**src/rtl/seq_booth_multiplier.sv**
```systemverilog
// Iterative radix-2 Booth signed multiplier, one step per clock, start/done handshake.
// Optional MULT_OVF_EN adds an ovf output (product not representable in N bits).
module seq_booth_multiplier #(
    parameter int N  = 8,
    parameter int CW = $clog2(N + 1)
) (
    input  logic           clk,
    input  logic           rst,
    input  logic           start,
    input  logic [N-1:0]   A,
    input  logic [N-1:0]   B,
    output logic           ready,
    output logic           busy,
    output logic           done,
    output logic [2*N-1:0] P
`ifdef MULT_OVF_EN
    ,
    output logic           ovf
`endif
);

    typedef enum logic [1:0] {
        IDLE,
        RUN,
        DONE
    } state_t;

    state_t state, state_n;

    logic [N:0]     acc;
    logic [N:0]     mcand;
    logic [N-1:0]   q;
    logic           q_m1;
    logic [CW-1:0]  cnt;

    logic [N:0]     sum;
    logic [N:0]     acc_n;
    logic [N-1:0]   q_n;
    logic [2*N-1:0] p_n;
    logic           last;
    logic           accept;

    assign last = (cnt == CW'(N - 1));

    // Accumulator is one bit wider than A so -2^(N-1) can be subtracted safely
    always_comb begin
        sum = acc;
        unique case ({q[0], q_m1})
            2'b01:   sum = acc + mcand;
            2'b10:   sum = acc - mcand;
            default: sum = acc;
        endcase
        acc_n = {sum[N], sum[N:1]};
        q_n   = {sum[0], q[N-1:1]};
        p_n   = {acc_n[N-1:0], q_n};
    end

    always_ff @(posedge clk) begin
        if (rst) begin
            state <= IDLE;
        end else begin
            state <= state_n;
        end
    end

    always_comb begin
        state_n = state;
        ready   = 1'b0;
        busy    = 1'b0;
        done    = 1'b0;
        accept  = 1'b0;
        unique case (state)
            IDLE: begin
                ready = 1'b1;
                if (start) begin
                    accept  = 1'b1;
                    state_n = RUN;
                end
            end
            RUN: begin
                busy = 1'b1;
                if (last) begin
                    state_n = DONE;
                end
            end
            DONE: begin
                done  = 1'b1;
                ready = 1'b1;
                if (start) begin
                    accept  = 1'b1;
                    state_n = RUN;
                end else begin
                    state_n = IDLE;
                end
            end
            default: state_n = IDLE;
        endcase
    end

    always_ff @(posedge clk) begin
        if (rst) begin
            acc   <= '0;
            mcand <= '0;
            q     <= '0;
            q_m1  <= 1'b0;
            cnt   <= '0;
            P     <= '0;
        end else if (accept) begin
            acc   <= '0;
            mcand <= {A[N-1], A};
            q     <= B;
            q_m1  <= 1'b0;
            cnt   <= '0;
        end else if (state == RUN) begin
            acc  <= acc_n;
            q    <= q_n;
            q_m1 <= q[0];
            cnt  <= cnt + CW'(1);
            if (last) begin
                P <= p_n;
            end
        end
    end

`ifdef MULT_OVF_EN
    logic [N:0] p_top;
    logic       ovf_n;

    // Representable in N bits only when the top N+1 bits are all sign copies
    assign p_top = p_n[2*N-1:N-1];
    assign ovf_n = !((&p_top) || !(|p_top));

    always_ff @(posedge clk) begin
        if (rst) begin
            ovf <= 1'b0;
        end else if (state == RUN && last) begin
            ovf <= ovf_n;
        end
    end
`endif

endmodule

```
**config.mk**
```make
export PLATFORM = ihp-sg13g2
export DESIGN_NAME = seq_booth_multiplier
export DESIGN_NICKNAME = d
export VERILOG_FILES = /design/src/rtl/seq_booth_multiplier.sv
export SDC_FILE = /design/constraint.sdc
export NUM_CORES = 1
export LEC_CHECK = 0
export BUFFER_PORTS_ARGS = -buffer_cell sg13g2_buf_2
export CAP_MARGIN = 20
export CORE_MARGIN = 17
export CORE_UTILIZATION = 58
export DETAILED_ROUTE_END_ITERATION = 8
export PLACE_DENSITY = 0.93
export SYNTH_ARGS = -nofsm -noshare
export SYNTH_HDL_FRONTEND = slang
export SYNTH_SLANG_ARGS = --single-unit
```
**constraint.sdc**
```tcl
create_clock -name clk -period 1.9 [get_ports clk]
set_input_delay 0.19 -clock clk [delete_from_list [all_inputs] [get_ports clk]]
set_output_delay 0.19 -clock clk [all_outputs]
set_load 0.02 [all_outputs]
```
==> metrics list, run 1 <==
- Clock latency on the worst-skew pair, taken at its later pin, is 0.23 ns.
- Die Footprint: 15,800 um2
* Endpoint kind of the worst setup timing path: flip-flop
- The finished cells cover 5770 um2.
* Smallest setup slack after layout: -0.0189 ns
- Seq/Total Area, Yosys: 47.4%
- Share of the synthesized area in the top cell type: 47.4%
- Worst Max-Slew Pin Slew: 0.281 ns
- Post-synthesis mux area share: 0.373%
- After layout, the minimum clock period comes to 1.92 ns.
- Req. time, crit path: 2.02 ns
- Number of buffers inserted by hold repair at cts: 0
- Entering global routing, the biggest net connects 9 pins.
* Total routing usage reported by global routing: 8.33%
- Via count of the first global-routing pass: 2,460
- Standard-cell row count: 23
- Clock skew on the completed layout was measured at 0.00696 ns.
- Vias per inst: 5.86
- R2r startpoint: mcand[1]$_SDFFE_PP0P_
* Die boundary height: 126 um
* Pwr dens: 368 nW/um2
* Number of antenna diodes: 0
* Final worst path period share: 101%
- Sum of net half-perimeters after detailed placement: 7130 um
- The congestion estimate from routability-driven global placement came to 0.494.
* Final setup violation count: 2
- Following the worst setup path forward leads to its endpoint at P[14]$_SDFFE_PP0P_.
- Synthesis produced 328 cells.
* H-tree level count: 3
- The die is 126 um wide.
* Maximum clock path buffer count: 2
- Compound-Gate Fraction of Synth Area: 13.5%
- The design received a total of 0 well taps at floorplan.
- Along the worst path, the maximum fanout reaches 6.
- Syn. warnings: 1
* CTS tree: built
- Synthesized area divided by synthesized cell count: 14.8 um2
* Remaining antenna violation count: 0
* CP Data Arrival Time: 2.03 ns
- Synth Register Bits: 47
* Violated checks: setup timing
* Max-fanout violation count: 0
- Critical path class: reg -> reg
- Once the floorplan was initialized, standard cells occupied 61.3% of the core.
- Cell area after synthesis: 4860 um2
* Run status: complete, but fails checks
* Initial DRT Pass Iterations: 4
- The number of hold violations in the final report was 0.
* Total number of vias: 2,548
- Number of max-cap violations: 0
* Basic-gate share of the synthesized area counting and, or, nand and nor cells: 29.4%
* Std-Cell Core Area: 7930 um2
* Class of the tightest hold or removal check: in -> reg
- Kind of launch point of the worst setup path: flip-flop
- Netlist cell types: 34
- The worst register-to-register path has a depth of 11.
- Largest voltage drop on the vdd net: 3.98 mV
- By count the netlist is led by 58 x nand2_1, 47 x dfrbpq_1, 45 x nor2_1.
- Detailed router's first-iteration violation count: 187
- Cell chosen for the clock root: buf_4
* Launching element of the worst setup path: mcand[1]$_SDFFE_PP0P_
- Cell area after placement: 5540 um2
- Commonest register cell after synthesis: dfrbpq_1
- In the post-synthesis netlist, the biggest area contributors are dfrbpq_1 47%, nand2_1 8.7%, a21oi_1 6.7%.
* Port buffer count: 37
- Maximum clock frequency: 0.521 GHz
* Relative area change from synthesis to final layout: 18.6%
- Of all cell types, the one taking the most synthesized area is dfrbpq_1.
- Leakage: 0.167 uW
- The number of clock buffers added by TritonCTS is 9.
- Final hold analysis gives a worst-case slack of 0.128 ns.
- After global routing the overflow that remains totals 0.
- Total power of the final layout: 2120 uW
- Final core utilization: 72.7%
- Count of pins on the block boundary: 38
* Avg WL per Cell: 21.4 um
* Clock-pin transition on the worst setup and hold timing paths: 0.05 ns
* Reg2reg setup slack: -0.02 ns
* RR Endpoint: P[14]$_SDFFE_PP0P_
- The first global-routing pass estimated 14,900 um of wire.
- Number of max-slew violations in the final report: 0
- After Yosys synthesis, XOR and XNOR cells account for 5.37% of the synthesized area.
- Largest family of logic cells by synthesized area: simple AND/OR/NAND/NOR gates
- In the final layout, the share of cells above drive strength 1 is 13.6%.
* Total detailed-routing wirelength: 9310 um
- Most common cell in the netlist: nand2_1
* Number of antenna violations at the first check in global routing: 0
* TritonCTS Sinks: 47
- Max-Slew Margin vs Limit: 88.8%
- Setup TNS: -0.0247 ns
- Remaining routing DRC violations: 0
- Total number of nets in the final design: 455
## layout by cell type, fill, tap and decap left out, types with 2 or more instances in the layout
cell type / synthesis / layout
or4_1: 3 / 3
buf_1: 12 / 27
nand4_1: 2 / 2
o21ai_1: 20 / 20
and2_1: 5 / 5
dfrbpq_2: 0 / 2
or2_1: 4 / 4
nand2b_1: 9 / 9
a21o_1: 5 / 5
nand3_1: 9 / 9
xor2_1: 10 / 10
nor3_1: 16 / 15
dfrbpq_1: 47 / 45
xnor2_1: 8 / 8
nor3_2: 1 / 2
a22oi_1: 4 / 4
a21oi_1: 36 / 35
and3_1: 4 / 4
nor2b_1: 4 / 4
nand2_1: 58 / 57
buf_4: 1 / 9
inv_1: 9 / 10
a221oi_1: 3 / 3
nor2_1: 45 / 45
and4_1: 2 / 2
tiehi: 1 / 47
and4_2: 2 / 2
buf_2: 1 / 39
## through the flow
| stage | setup slack, ns | instances |
|---|---|---|
| global placement | 0.161 | 415 |
| detailed placement | 0.00834 | 415 |
| global route | -0.105 | 435 |
| floorplan | 0.226 | 374 |
| finish | -0.0189 | 435 |
| CTS | 0.00996 | 425 |
## flip-flops by register name (all words and copies together) (netlist names)
register and cells:
P 16, acc 8, cnt 4, mcand 8, q 8, q_m1 1, state 2
## power by group
| group | switching, uW | internal (uW) |
|---|---|---|
| sequential | 26.2 | 1380 |
| clock | 214 | 176 |
| combinational | 198 | 129 |
## how the worst min path moves through the flow
stage                        startpoint               endpoint  slack, ns  depth (start not counted)
finish                             B[7]      q[7]$_SDFFE_PP0P_       0.13                          3
global route                       B[7]      q[7]$_SDFFE_PP0P_       0.11                          3
CTS                                A[4]  mcand[4]$_SDFFE_PP0P_       0.12                          3
detailed placement    P[6]$_SDFFE_PP0P_      P[6]$_SDFFE_PP0P_       0.29                          2
global placement      P[0]$_SDFFE_PP0P_      P[0]$_SDFFE_PP0P_       0.29                          2
floorplan           cnt[3]$_SDFFE_PP0P_    cnt[3]$_SDFFE_PP0P_       0.28                          2
## area by class of cell
cell class | instances | area (um2)
timing repair buffer | 66 | 550
fill | 355 | 2160
clock inverter | 1 | 5.44
sequential | 47 | 2310
tie | 47 | 341
inverter | 9 | 49.0
clock buffer | 9 | 131
multi-input combinational | 256 | 2390
## routing by layer
metal	up-vias	part of all wire, %	wire [um]	GRT usage [%]
Metal1	1312	-	-	-
Metal2	1127	52	4810	21.4
Metal3	104	40	3730	12.7
Metal4	5	7.6	712	0.391
Metal5	-	0.55	51	0
## critical path, stage by stage (launching register included)
cell	delay, ns
dfrbpq_1	0.23
nor3_2	0.19
o21ai_1	0.15
a21o_1	0.16
and2_2	0.11
a221oi_1	0.24
nor3_1	0.10
a22oi_1	0.14
buf_2	0.13
a21oi_2	0.08
o21ai_1	0.11
and4_1	0.16
## cell families after synthesis
group / Yosys count
AOI/OAI and AO/OA: 68
xor gates and xnor gates: 18
buffers and inverters: 24
DFF: 47
muxes: 1
other: 1
and+or+nand+nor: 169
## repair_timing
item / 4_1_cts / 5_1_grt
resized for setup: 1 / 5
pin swaps: 0 / 9
setup buffers: 0 / 10
endpoints found under the setup margin: 1 / 8
No activity file was read; power rests on OpenSTA's default activity.
==> inputs of run 2 (changes only) <==
Settings changed: BUFFER_PORTS_ARGS -buffer_cell sg13g2_buf_2 to unset, CORE_UTILIZATION 58 to 60, DONT_BUFFER_PORTS set to 1, PLACE_DENSITY 0.93 to 0.9.
==> run 2 against run 1 <==
- the run ends with fanout limit unresolved
- combinational power decreased by 7.0%
- utilization fell by 3.0 points
- die area decreased by 2.4%
- wire length fell by 3.8%
- total power down 0.94%
- non-clock buffer count fell by 42
- sequential cell count is the same
- fmax up 5.0%
- sequential share of layout area increased by 2.7 points
- worst setup slack gained 0.091 ns
- global-route usage down 0.31 points
==> metrics list, run 2 (synthesized netlist as in run 1, its figures left out) <==
* Number of max-cap violations: 0
- Total detailed-routing wirelength: 8960 um
- Weighted congestion reported at the end of routability-driven placement: 0.489
- Req. time, crit path: 2.03 ns
- 38 I/O pins were placed.
- The clock net in this run drives a total of 47 sinks.
- Post-layout minimum cycle time: 1.83 ns
* Endpoint kind of the worst setup timing path: flip-flop
* Total power of the final layout: 2100 uW
* Grt total ovfl: 0
* Critical path class: reg -> reg
- The worst path uses 96.2% of the clock period.
- Largest voltage drop on the vdd net: 7.97 mV
* Max-Slew Margin vs Limit: 85.9%
* Count of inserted tapcells: 0
- The library cells used most frequently in the layout, excluding fill and tap cells, are 57 x nand2_1, 47 x tiehi, 45 x nor2_1, 44 x dfrbpq_1, 34 x a21oi_1.
* Avg WL per Cell: 22.8 um
- CP Data Arrival Time: 1.96 ns
* Remaining routing DRC violations: 0
- Maximum number of pins on one net before global-route repair: 25
- Run status: complete, but fails checks
* Violated checks: fanout limit
* Maximum clock frequency: 0.547 GHz
* Share of cells above drive strength 1: 5.34%
- Number of inserted filler cells in the final layout: 401
* Die boundary height: 124 um
* Largest register FFs: 16
- Layout Skew: 0.00891 ns
- The die is 124 um wide.
- For this run, the total global-route usage over all layers was measured as 8.02%.
- The max-fanout violation count is 1.
- In this run the remaining antenna-violating nets after routing total 0.
- The first global-routing pass estimated 13,800 um of wire.
* CP max FO: 7
- Total number of vias: 2,345
- In this run the static leakage power is 0.165 uW.
- Kind of launch point of the worst setup path: flip-flop
- In the final design database the tool counted 413 nets.
* Number of buffers added by the clock tree synthesis step: 9
* Most frequent standard cell in the layout excluding fill and tap cells: nand2_1
* Die Footprint: 15,400 um2
* Count of endpoints failing hold in the final timing report: 0
* Final setup violation count: 0
- The clock passes through at most 2 buffers.
- Before CTS, the worst setup slack after placement is 0.0903 ns.
* Number of antenna diodes: 0
* Smallest setup slack after layout: 0.0725 ns
* Largest Register: P
* Worst hold margin: 0.0570 ns
* Standard-cell row count: 23
- Port buffer count: 0
- Clock-pin transition on the worst setup and hold timing paths: 0.05 ns
* Std-Cell Core Area: 7760 um2
* Via count of the first global-routing pass: 2,190
- For the worst-skew pair, the clock arrives at the later sink with an insertion delay of 0.24 ns.
- Initial core utilization: 62.6%
- Relative area change from synthesis to final layout: 11.3%
* Pwr dens: 389 nW/um2
- The first routing iteration left 198 violations.
- The H-tree was split into 3 levels.
- Number of antenna violations at the first check in global routing: 0
* Cell chosen for the clock root: buf_4
- Detailed placement finished with a half-perimeter wire length of 6900 um.
* Initial DRT Pass Iterations: 4
- Number of max-slew violations in the final report: 0
* Vias per inst: 5.97
* Class of the tightest hold or removal check: in -> reg
- TritonCTS built the clock tree.
* Worst Max-Slew Pin Slew: 0.354 ns
run 2: cell count changes in the layout (fill, tap and decap cells not counted), sizes merged:
cell         change
buf             -44
dlygate4sd3      +2
run 2: metal layers:
metal | vias up | wire length [um] | global-route usage, %
Metal1 | 1226 | - | -
Metal2 | 1033 | 5020 | 22.8
Metal3 | 86 | 3520 | 10.9
Metal4 | 0 | 410 | 0
Metal5 | - | 0 | 0
run 2: final cells by class:
| type | instances | area (um2) | share of cell area (%) |
|---|---|---|---|
| Clock inverter | 1 | 5.44 | 0.101 |
| Multi-Input combinational cell | 256 | 2380 | 44.1 |
| Clock buffer | 9 | 131 | 2.41 |
| Timing Repair Buffer | 24 | 192 | 3.55 |
| Tie cell | 47 | 341 | 6.30 |
| Sequential cell | 47 | 2310 | 42.7 |
| Inverter | 9 | 49.0 | 0.905 |
run 2: power by group:
group          internal [uW]  switching (uW)  total [uW]
Clock                    176             216         392
Sequential              1380            25.9        1410
Combinational            117             189         305
run 2: worst paths after layout:
check                                          from                     to  slack (ns)  cells after the start
worst max-delay path              q[0]$_SDFFE_PP0P_     P[14]$_SDFFE_PP0P_        0.07                     11
worst min-delay path                           A[0]  mcand[0]$_SDFFE_PP0P_        0.06                      2
worst max register to register    q[0]$_SDFFE_PP0P_     P[14]$_SDFFE_PP0P_        0.07                     11
worst min register to register  cnt[3]$_SDFFE_PP0P_    cnt[3]$_SDFFE_PP0P_        0.31                      2
run 2: critical path, cell delays in order, from the launching register on:
cell      delay [ns]
dfrbpq_2        0.22
nor2b_2         0.19
o21ai_1         0.13
a21o_1          0.16
and2_2          0.11
a221oi_1        0.21
nor3_1          0.09
a22oi_1         0.14
buf_1           0.12
a21oi_2         0.08
or4_1           0.19
and4_1          0.09
run 2: timing repair:
| action | 4_1_cts | 5_1_grt |
|---|---|---|
| endpoints found under the setup margin | 0 | 8 |
| gates resized for setup | 0 | 6 |
| hold buffers | 0 | 2 |
| hold endpoints to repair | 0 | 18 |
| setup buffers | 0 | 8 |
run 2: through the flow:
step	TNS (ns)	instance area, um2	std cells	utilization [%]
after CTS	0	5300	383	68.3
final	0	5410	393	69.7
after detailed placement	0	5160	373	66.5
after floorplan	0	5200	374	-
after global routing	-0.101	5410	393	69.7
after global placement	0	5160	373	66.5
==> inputs of run 3 (changes only) <==
Settings changed: CORE_MARGIN 17 to 20.
==> run 3 against run 2 <==
- the run now ends clean
- largest cell class unchanged
- combinational power decreased by 3%
- clock power about the same
- sequential share of layout area about the same
- global-route usage is 0.99 points lower
- largest power group unchanged
- highest routed layer is now Metal5
- final area is 0.10% higher
==> metrics list, run 3 (synthesized netlist as in run 1, its figures left out) <==
- Run status: finished clean
- The worst hold path begins at rst.
- The first detailed-routing pass ran for 4 iterations.
* Total instance count after detailed placement: 373
* Filler-free cell count of the finished design: 395
* Clock-pin transition on the worst setup and hold timing paths: 0.05 ns
- Wire segments on Metal3 add up to 3450 um in the final route.
- Wire segments on Metal4 add up to 643 um in the final route.
* Grt total ovfl: 0
- Final worst path period share: 97.5%
* Remaining antenna violation count: 0
* Remaining routing DRC violations: 0
- The number of global-route vias before repair came to 2,206.
- The final number of max-transition violations is 0.
- Total detailed-routing wirelength: 8810 um
* TritonCTS Sinks: 47
- Sum of net half-perimeters after detailed placement: 6790 um
* Vias per inst: 6.01
- Worst Setup Slack post-DPL: 0.0509 ns
- Setup violations remaining at the end of the flow were counted as 0.
* Final design instance area without fill: 5420 um2
* Avg WL per Cell: 22.3 um
- Across the run, the number of max-cap violations was 0.
- In this run the static leakage power is 0.171 uW.
- The number of hold violations in the final report is 0.
* Standard-cell row count: 23
- Total number of vias: 2,372
- Measured on the finished design, the core utilization comes to 69.4%.
* Class of the tightest hold or removal check: in -> reg
* Max-Slew Margin vs Limit: 87.4%
* Kind of launch point of the worst setup path: flip-flop
- In the final routing, the length of wire on Metal2 measures 4710 um.
- The register with the most flip-flops in the layout has 16 of them.
- Largest voltage drop on the vdd net: 6.69 mV
- R2r startpoint: q[0]$_SDFFE_PP0P_
* Largest Register: P
* Detailed router's first-iteration violation count: 165
- Between clock sinks in the finished design, the worst skew comes to 0.00784 ns.
- Number of antenna violations at the first check in global routing: 0
* Max-fanout violation count: 0
* Count of inserted tapcells: 0
- The floorplan step set the die height to 130 um.
- The H-tree generated during clock tree synthesis spans 3 levels.
- Maximum clock path buffer count: 2
* CP max FO: 7
- Number of buffers added by the clock tree synthesis step: 9
* Std-Cell Core Area: 7800 um2
* Total routing usage reported by global routing: 7.04%
* Endpoint kind of the worst setup timing path: flip-flop
* CTS tree: built
- Dividing total power by cell area gives a power density of 387 nW/um2.
* Req. time, crit path: 2.01 ns
- Most frequent standard cell in the layout excluding fill and tap cells: nand2_1
- Relative to the synthesized area, the layout overhead comes to 11.4%.
* Launching element of the worst setup path: q[0]$_SDFFE_PP0P_
- For the final routed database, the setup TNS stands at 0 ns.
* Top library cells by usage in the layout, fill and taps aside: 58 x nand2_1, 47 x tiehi, 45 x nor2_1, 43 x dfrbpq_1, 35 x a21oi_1
* Weighted congestion reported at the end of routability-driven placement: 0.506
* Smallest setup slack after layout: 0.0476 ns
* Total number of nets in the final design: 415
* Die W: 130 um
* Cell chosen for the clock root: buf_4
- Initial core utilization: 62.3%
* Maximum number of pins on one net before global-route repair: 25
- The first global-routing pass estimated 13,600 um of wire.
- Maximum clock frequency: 0.540 GHz
- Post-layout minimum cycle time: 1.85 ns
- Buffers placed on the I/O ports in this run total 0.
* Count of pins on the block boundary: 38
* Cell area after placement: 5170 um2
* Die Footprint: 16,900 um2
- The critical path is of the reg -> reg type.
- Of the cells placed in the final design, the portion with a size suffix greater than 1 is 5.57%.
- Number of antenna diodes: 0
* CP Data Arrival Time: 1.96 ns
- Worst Max-Slew Pin Slew: 0.317 ns
* Clock insertion delay at the later pin of the skew report: 0.23 ns
-- run 3: cell type report --
cell class / count / area [um2]
inverter: 9 / 49.0
clock buffer: 9 / 131
tie: 47 / 341
multi-input combinational: 256 / 2380
timing repair buffer: 26 / 200
fill: 373 / 2390
sequential: 47 / 2310
clock inverter: 1 / 5.44
-- run 3: per-layer routing --
metal   up-vias  part of all wire, %  track usage, %
Metal5        -                0.034               0
Metal3      109                   39            9.60
Metal4        2                  7.3               0
Metal1     1233                    -               -
Metal2     1028                   53            20.0
-- run 3: worst paths after layout --
| check | end | slack, ns | cells past startpoint |
|---|---|---|---|
| min | P[1]$_SDFFE_PP0P_ | 0.01 | 1 |
| max reg2reg | P[14]$_SDFFE_PP0P_ | 0.05 | 10 |
| max | P[14]$_SDFFE_PP0P_ | 0.05 | 10 |
| min reg2reg | P[1]$_SDFFE_PP0P_ | 0.31 | 2 |
-- run 3: power by group --
part           total (uW)  internal (uW)  switching (uW)
Sequential           1410           1380            26.1
Clock                 390            176             214
Combinational         297            117             180
-- run 3: timing repair --
| action | in CTS | in global routing |
|---|---|---|
| setup buffers | 0 | 11 |
| setup endpoints to repair | 0 | 7 |
| resized for setup | 0 | 6 |
| endpoints found under the hold margin | 0 | 1 |
| hold buffers | 0 | 1 |
-- run 3: critical path, stage by stage (launching register included) --
cell and delay, ns:
dfrbpq_2 0.23, nor2b_2 0.19, o21ai_1 0.12, a21o_1 0.16, and2_2 0.11, a221oi_1 0.21, nor3_1 0.08, a22oi_1 0.15
and4_2 0.23, or4_1 0.09, and4_1 0.15
-- run 3: stage by stage --
step | power (uW) | hold WS (ns)
final | 2100 | 0.00975
after global routing | 2180 | 0.000867
after CTS | 2080 | 0.0113
after detailed placement | 1700 | 0.254
after global placement | 1690 | 0.253
after floorplan | 1650 | 0.278
